### src/rtl/uart_recv.sv
// 8N1 UART receiver: synchronises RXD, samples each bit at its midpoint and
// reports good bytes with DATA_READY and bad stop bits with FRAME_ERR.
module uart_recv #(
    parameter int CLKS_PER_BIT = 434
) (
    input  logic       CLK,
    input  logic       RST,
    input  logic       RXD,
    output logic [7:0] DATA,
    output logic       DATA_READY,
    output logic       FRAME_ERR,
    output logic       BUSY
);

    localparam int HALF_BIT = CLKS_PER_BIT / 2;
    localparam int CNT_W    = $clog2(10 * CLKS_PER_BIT);

    typedef enum logic [2:0] {
        WAIT_HIGH,
        IDLE,
        START,
        DATA_BITS,
        STOP
    } state_t;

    state_t           state;
    logic             sync1;
    logic             rx_s;
    logic [1:0]       primed;
    logic [CNT_W-1:0] cnt;
    logic [CNT_W-1:0] sample_at;
    logic [2:0]       bit_idx;
    logic [7:0]       shift;

    // NOTE: synchronous reset -- RST is only acted on at a CLK edge, so it is
    // tested inside the clocked block rather than listed in the sensitivity list.
    // The synchroniser resets to the idle-high line level.
    always_ff @(posedge CLK) begin
        if (RST) begin
            sync1 <= 1'b1;
            rx_s  <= 1'b1;
        end else begin
            sync1 <= RXD;
            rx_s  <= sync1;
        end
    end

    // primed marks that rx_s reflects the pin rather than the reset value,
    // so a line held low across reset is not mistaken for idle-high.
    // NOTE: non-blocking assignments keep every register updating from the
    // values of the previous cycle, independent of statement order.
    always_ff @(posedge CLK) begin
        if (RST) begin
            state      <= WAIT_HIGH;
            primed     <= 2'b00;
            cnt        <= '0;
            sample_at  <= '0;
            bit_idx    <= 3'd0;
            shift      <= 8'h00;
            DATA       <= 8'h00;
            DATA_READY <= 1'b0;
            FRAME_ERR  <= 1'b0;
        end else begin
            DATA_READY <= 1'b0;
            FRAME_ERR  <= 1'b0;
            primed     <= {primed[0], 1'b1};

            case (state)
                WAIT_HIGH: begin
                    if (primed[1] && rx_s)
                        state <= IDLE;
                end

                IDLE: begin
                    // cnt tracks t, where t=0 is the cycle the low is seen
                    cnt       <= CNT_W'(1);
                    sample_at <= CNT_W'(HALF_BIT);
                    if (!rx_s)
                        state <= START;
                end

                START: begin
                    cnt <= cnt + 1'b1;
                    if (cnt == sample_at) begin
                        sample_at <= sample_at + CNT_W'(CLKS_PER_BIT);
                        bit_idx   <= 3'd0;
                        state     <= rx_s ? IDLE : DATA_BITS;
                    end
                end

                DATA_BITS: begin
                    cnt <= cnt + 1'b1;
                    if (cnt == sample_at) begin
                        sample_at <= sample_at + CNT_W'(CLKS_PER_BIT);
                        shift     <= {rx_s, shift[7:1]};
                        bit_idx   <= bit_idx + 3'd1;
                        if (bit_idx == 3'd7)
                            state <= STOP;
                    end
                end

                STOP: begin
                    cnt <= cnt + 1'b1;
                    if (cnt == sample_at) begin
                        if (rx_s) begin
                            DATA       <= shift;
                            DATA_READY <= 1'b1;
                            state      <= IDLE;
                        end else begin
                            FRAME_ERR <= 1'b1;
                            state     <= WAIT_HIGH;
                        end
                    end
                end

                default: state <= WAIT_HIGH;
            endcase
        end
    end

    assign BUSY = (state != IDLE);

endmodule

### config.mk
export PLATFORM = asap7
export DESIGN_NAME = uart_recv
export DESIGN_NICKNAME = d
export VERILOG_FILES = /design/src/rtl/uart_recv.sv
export SDC_FILE = /design/constraint.sdc
export NUM_CORES = 1
export LEC_CHECK = 0
export BUFFER_PORTS_ARGS = -buffer_cell BUFx2_ASAP7_75t_R
export CORE_MARGIN = 3
export CORE_UTILIZATION = 60
export CORNER = TC
export DETAILED_ROUTE_END_ITERATION = 6
export PLACE_DENSITY = 0.83
export SLEW_MARGIN = 20
export SYNTH_ARGS = -nofsm -noshare
export SYNTH_HDL_FRONTEND = slang
export SYNTH_SLANG_ARGS = --single-unit
### constraint.sdc
# times in ps, capacitances in fF
create_clock -name CLK -period 330 [get_ports CLK]
set_input_delay 66 -clock CLK [delete_from_list [all_inputs] [get_ports CLK]]
set_output_delay 66 -clock CLK [all_outputs]
set_load 1 [all_outputs]
==> run summary, run 1 <==
Clock transition at path regs: 54 ps
Logic pwr share: 0.178
Iter 0 DRT Violations: 83
CTS Buffer Depth: 2
CTS tree: done
Clk root buf: BUFx2
Yosys warning count: 1
CP top delay family: simple AND/OR/NAND/NOR gates
Worst-path maximum fanout: 9
RSZ-0062 raised after global routing: false
Htree depth: 2
Buf/Inv on CP: 2
Total GRT Usage: 0.0427
Clk Latency, worst-skew pair: 61 ps
Power per cell area: 8220 nW/um^2
Area growth from synthesis to layout: 9.50%
Startpoint Class: flip-flop
Final net count: 345
Antenna Cells: 0
Syn Inst Count: 321
Hold Buf Count CTS: 0
Power share of the sequential group: 0.517
Outcome: complete, no violations
WP data arrival: 353 ps
Core Box Area: 68.7 sq um
GRT Residual Overflow: 0
Most frequent cells after synthesis: DFFHQNx1 (54), INVx1 (32), BUFx2 (21), OR3x1 (17)
Top cell type's share of synthesized area: 0.363
DR vias: 2896
Max_cap viols: 0
Synth Register Bits: 54
Number of cell rows: 30
Cell taking the most area after synthesis: DFFHQNx1
Switch Pwr: 108 uW
Synth Cell Area: 43.4 sq um
Ranking of synthesized cells by area: DFFHQNx1 (36%), AOI211x1 (6.4%), XNOR2x2 (5.9%)
Initial core utilization: 0.632
Setup violations, final: 0
Die Span Y: 14.5 um
Drt wl/cell: 1.86 um
IO buf count: 13
Period utilisation layout: 0.942
Distinct cells, synth: 32
Layout Utilization: 0.692
Die area: 210 sq um
Syn nets: 324
Async set-or-reset flop fraction in the synthesized netlist: 0
Pint: 283 uW
Chip Width: 14.5 um
Most frequent cell after synthesis: DFFHQNx1
HP Class: in -> reg
Final Hold Viols: 0
Clock power frac: 0.305
Clock sink count: 54
Worst Skew: 8.06 ps
Vias in the first global route: 2548
Top_reg_cell synth: DFFHQNx1
Total CTS buffers: 5
Max Fclk: 3220 MHz
Setup_tns: 0 ps
Share of layout cells above drive strength 1: 0.359
DRT Pass-1 Iters: 4
Switching Share: 0.276
Top-Level Pins: 14
Syn_area_per_cell: 0.135 sq um
First-pass GRT wire length: 1.20 mm
Fin crit period: 311 ps
Crit-path cells: BUFx3 > OR3x1 > OR4x1 > AO21x1 > BUFx3 > OR3x1 > AOI21x1
Drc violations: 0
HPWL after DPL: 564 um
Lkg Pwr: 46.5 nW
Least-Margin Pin Slew: 125 ps
Final wirelength: 751 um
Worst VDD drop: 2210 uV
Vias/cell: 7.19
Kind of end point of the critical path: flip-flop
Number of fill cells in the layout: 348
Slew headroom: 0.609
Max-slew violation count: 0
WP data required: 373 ps
Worst setup path category: reg -> reg
Placer congestion estimate: 0.567
Max stage delay on crit path: 71 ps
Final ANT Viol Nets: 0
Seq/Total Area, Yosys: 0.363
Slowest CP cell: DFFHQNx1
Largest net degree at the start of global routing: 32
through the flow:
step | hold slack (ps) | total power [mW] | setup slack [ps] | instances | instance area [sq um]
detailed placement | 47.2 | 0.280 | 18.2 | 394 | 46.4
floorplan | 45.7 | 0.269 | 38.1 | 321 | 43.4
global route | 13.7 | 0.399 | 10.6 | 403 | 47.5
global placement | 46.6 | 0.279 | 22.1 | 394 | 46.4
finish | 17.3 | 0.391 | 19.2 | 403 | 47.5
CTS | 16.9 | 0.391 | 9.87 | 402 | 47.4
power groups by stage:
stage / combinational [mW] / clock, mW / sequential, mW
after global placement: 0.0681 / 0 / 0.211
after CTS: 0.0692 / 0.119 / 0.202
after detailed placement: 0.0687 / 0 / 0.211
after floorplan: 0.0592 / 0 / 0.210
final: 0.0696 / 0.119 / 0.202
after global routing: 0.0727 / 0.124 / 0.203
path summary, 6_finish.rpt:
kind | startpoint | to | slack (ps) | depth (start not counted)
setup / recovery | cnt[0]$_SDFFE_PP0P_ | cnt[10]$_SDFFE_PP0P_ | 19 | 7
hold / removal | RXD | sync1$_SDFF_PP1_ | 17 | 2
setup reg to reg | cnt[0]$_SDFFE_PP0P_ | cnt[10]$_SDFFE_PP0P_ | 19 | 7
hold reg to reg | primed[0]$_DFF_P_ | primed[1]$_SDFF_PP0_ | 42 | 1
worst reg2reg max path: cells and delay by family (launching register included):
family | cells | stage delay (ps)
buffers and inverters | 2 | 64
AO/OA/AOI/OAI | 2 | 42
flip-flops | 1 | 70
AND/OR/NAND/NOR | 3 | 118
cells in the final DEF (no fill, tap or decap), types with 14 or more instances in the layout:
cell      instances
AND3x1           15
AND4x1           14
AO21x1           14
AOI211x1         16
BUFx2            18
BUFx3            24
DFFHQNx1         54
INVx1            31
OA21x2           16
OR3x1            17
XNOR2x2          16
XOR2x2           14
logic make-up (layout without fill, tap and decap cells):
family                 count (synthesis)  count (layout)  share of synthesized area
XOR/XNOR                              30              30                      0.111
buffers and inverters                 56              78                     0.0756
AND/OR/NAND/NOR                      102             102                      0.223
flip-flops                            54              54                      0.363
AO/OA/AOI/OAI                         79              79                      0.228
per-layer routing:
layer  track usage  vias to the layer above  routed length, um
M5         0.00892                        0                 15
M1               -                     1168                  -
M7               0                        -                  0
M2          0.0988                     1559                299
M4          0.0121                       25                 61
M6               0                        0                  0
M3          0.0853                      144                375
layout make-up:
| cell class | count | area [sq um] | share of cell area |
|---|---|---|---|
| inverter | 32 | 1.41 | 0.0297 |
| timing repair buffer | 38 | 3.19 | 0.0672 |
| multi-input combinational | 211 | 24.4 | 0.513 |
| clock buffer | 7 | 0.919 | 0.0193 |
| clock inverter | 1 | 0.117 | 0.00245 |
| sequential | 54 | 15.7 | 0.331 |
| tap | 60 | 1.75 | 0.0368 |
state kept, by name, summed over array words and instances (netlist names):
signal      flops
DATA            8
rx_s            1
shift           8
cnt            13
sync1           1
FRAME_ERR       1
DATA_READY      1
state           3
bit_idx         3
sample_at      13
primed          2
repair_timing:
item / 4_1_cts / 5_1_grt
resized for setup: 1 / 1
setup buffers: 0 / 1
setup endpoints to repair: 1 / 2
No activity file was read; power rests on OpenSTA's default activity.
==> inputs of run 2 (changes only) <==
- RECOVER_POWER: default -> 100
- TNS_END_PERCENT: default -> 20
==> run summary, run 2 (same netlist as run 1, synthesis figures left out) <==
Outcome: complete, no violations
Worst setup path category: reg -> reg
Clk Latency, worst-skew pair: 61 ps (about the same)
GR Util M2: 0.0988 (unchanged)
Kind of end point of the critical path: flip-flop
DRT Pass-1 Iters: 3 (-1)
DR vias: 2903 (+0.24%)
Placer congestion estimate: 0.567 (unchanged)
Register area: 15.7 sq um (unchanged)
Layout Utilization: 0.691 (-0.00170)
Drc violations: 0 (unchanged)
Grt M3 use: 0.0853 (unchanged)
Final ANT Viol Nets: 0 (unchanged)
CP top delay family: simple AND/OR/NAND/NOR gates
Startpoint Class: flip-flop
Switch Pwr: 108 uW (-0.12%)
Clock power frac: 0.306 (about the same)
Multi-input gate area: 24.4 sq um (unchanged)
Hold Path Depth: 2 (unchanged)
Total power draw: 390 uW (-0.33%)
Pint: 282 uW (-0.41%)
Clock transition at path regs: 53 ps (about the same)
Total CTS buffers: 5 (unchanged)
Hold Buf Count CTS: 0 (unchanged)
Setup violations, final: 0 (unchanged)
Vias/cell: 7.20 (+0.24%)
Largest net degree at the start of global routing: 32 (unchanged)
Crit-path cells: BUFx2 > OR3x1 > OR4x1 > AO21x1 > BUFx3 > OR3x1 > AOI21x1
Worst Hold Slack: 17.5 ps (+0.228 ps)
Buf/Inv on CP: 2 (unchanged)
Worst VDD drop: 2210 uV (+0.19%)
Htree depth: 2 (unchanged)
First-pass GRT wire length: 1.20 mm (unchanged)
Final WS setup: 12.8 ps (-6.32 ps)
WP data required: 372 ps (about the same)
Worst Skew: 8.01 ps (-0.0505 ps)
Switching Share: 0.277 (+0.000582)
IO buf count: 13 (unchanged)
Drt wl/cell: 1.86 um (-0.13%)
Power per cell area: 8210 nW/um^2 (about the same)
Worst-path maximum fanout: 9 (unchanged)
Slowest CP cell: DFFHQNx1
Most frequent cells in the layout: DFFHQNx1 (54), INVx1 (31), BUFx2 (26)
HP Class: in -> reg
CP Depth: 7 (unchanged)
Most Used Layer, Global Route: M2
Top-Level Pins: 14 (unchanged)
Final Hold Viols: 0 (unchanged)
Max stage delay on crit path: 70 ps (about the same)
CTS Buffer Depth: 2 (unchanged)
Area growth from synthesis to layout: 9.23%
R2R depth: 7 (unchanged)
CTS tree: done
Max-slew violation count: 0 (unchanged)
Share of layout cells above drive strength 1: 0.359 (unchanged)
Number of fill cells in the layout: 356 (+2.3%)
Die area: 210 sq um (unchanged)
CP most frequent cell: OR3x1
Antenna Cells: 0 (unchanged)
Most common cell after layout, fill and taps aside: DFFHQNx1
Final wirelength: 750 um (-0.13%)
Iter 0 DRT Violations: 82 (-1.2%)
HPWL after DPL: 564 um (unchanged)
Total GRT Usage: 0.0427 (unchanged)
Logic pwr share: 0.175 (-0.003)
Registers with the most flip-flops: cnt x13, sample_at x13
Lkg Pwr: 46.1 nW (-0.95%)
Chip Width: 14.5 um (unchanged)
Least-Margin Pin Slew: 173 ps (+48.0 ps)
WP data arrival: 360 ps (+6 ps)
RSZ-0062 raised after global routing: false
GRT M4 Usage: 0.0121 (unchanged)
Initial core utilization: 0.632 (unchanged)
Power share of the sequential group: 0.519 (+0.002)
Slew headroom: 0.459 (-0.150)
Die Span Y: 14.5 um (unchanged)
Clock sink count: 54 (unchanged)
Vias in the first global route: 2548 (unchanged)
Final net count: 345 (unchanged)
Clk root buf: BUFx2
GRT Residual Overflow: 0 (unchanged)
Core Box Area: 68.7 sq um (unchanged)
Max Fclk: 3150 MHz (-2.0%)
Place WS: 18.2 ps (unchanged)
Max_cap viols: 0 (unchanged)
Setup_tns: 0 ps (unchanged)
Number of cell rows: 30 (unchanged)
Fin crit period: 317 ps (+6.32 ps)
Period utilisation layout: 0.961 (+0.0192)
-- run 2: repair_timing --
item / CTS / global route
endpoints found under the setup margin: 1 / 2
gates resized for setup: 1 / 1
hold endpoints to repair: 0 / 0
setup buffers: 0 / 1
-- run 2: worst paths after layout --
kind | slack (ps) | startpoint | to
setup reg to reg | 13 | cnt[0]$_SDFFE_PP0P_ | cnt[10]$_SDFFE_PP0P_
setup / recovery | 13 | cnt[0]$_SDFFE_PP0P_ | cnt[10]$_SDFFE_PP0P_
hold reg to reg | 43 | primed[0]$_DFF_P_ | primed[1]$_SDFF_PP0_
hold / removal | 18 | RXD | sync1$_SDFF_PP1_
-- run 2: power by group through the flow --
stage / Clock (mW) / Combinational [mW] / Sequential, mW
after floorplan: 0 / 0.0592 / 0.210
after global placement: 0 / 0.0681 / 0.211
after detailed placement: 0 / 0.0687 / 0.211
after CTS: 0.119 / 0.0692 / 0.202
after global routing: 0.124 / 0.0715 / 0.203
final: 0.119 / 0.0682 / 0.202
-- run 2: cell type report --
| cell class | instances | share of cell area |
|---|---|---|
| inverter | 32 | 0.0298 |
| tap | 60 | 0.0369 |
| multi-input combinational | 211 | 0.515 |
| clock buffer | 7 | 0.0194 |
| timing repair buffer | 38 | 0.0649 |
| clock inverter | 1 | 0.00246 |
| sequential | 54 | 0.332 |
-- run 2: metrics by stage --
stage | instance area [sq um] | instances
floorplan | 43.4 | 321
global placement | 46.4 | 394
detailed placement | 46.4 | 394
CTS | 47.4 | 402
global route | 47.4 | 403
finish | 47.4 | 403
-- run 2: per-layer routing --
layer / share of wire / wire length [um] / vias to the layer above
M1: - / - / 1168
M2: 0.39 / 296 / 1571
M3: 0.50 / 375 / 141
M4: 0.085 / 64 / 23
M5: 0.017 / 13 / 0
M6: 0 / 0 / 0
M7: 0 / 0 / -
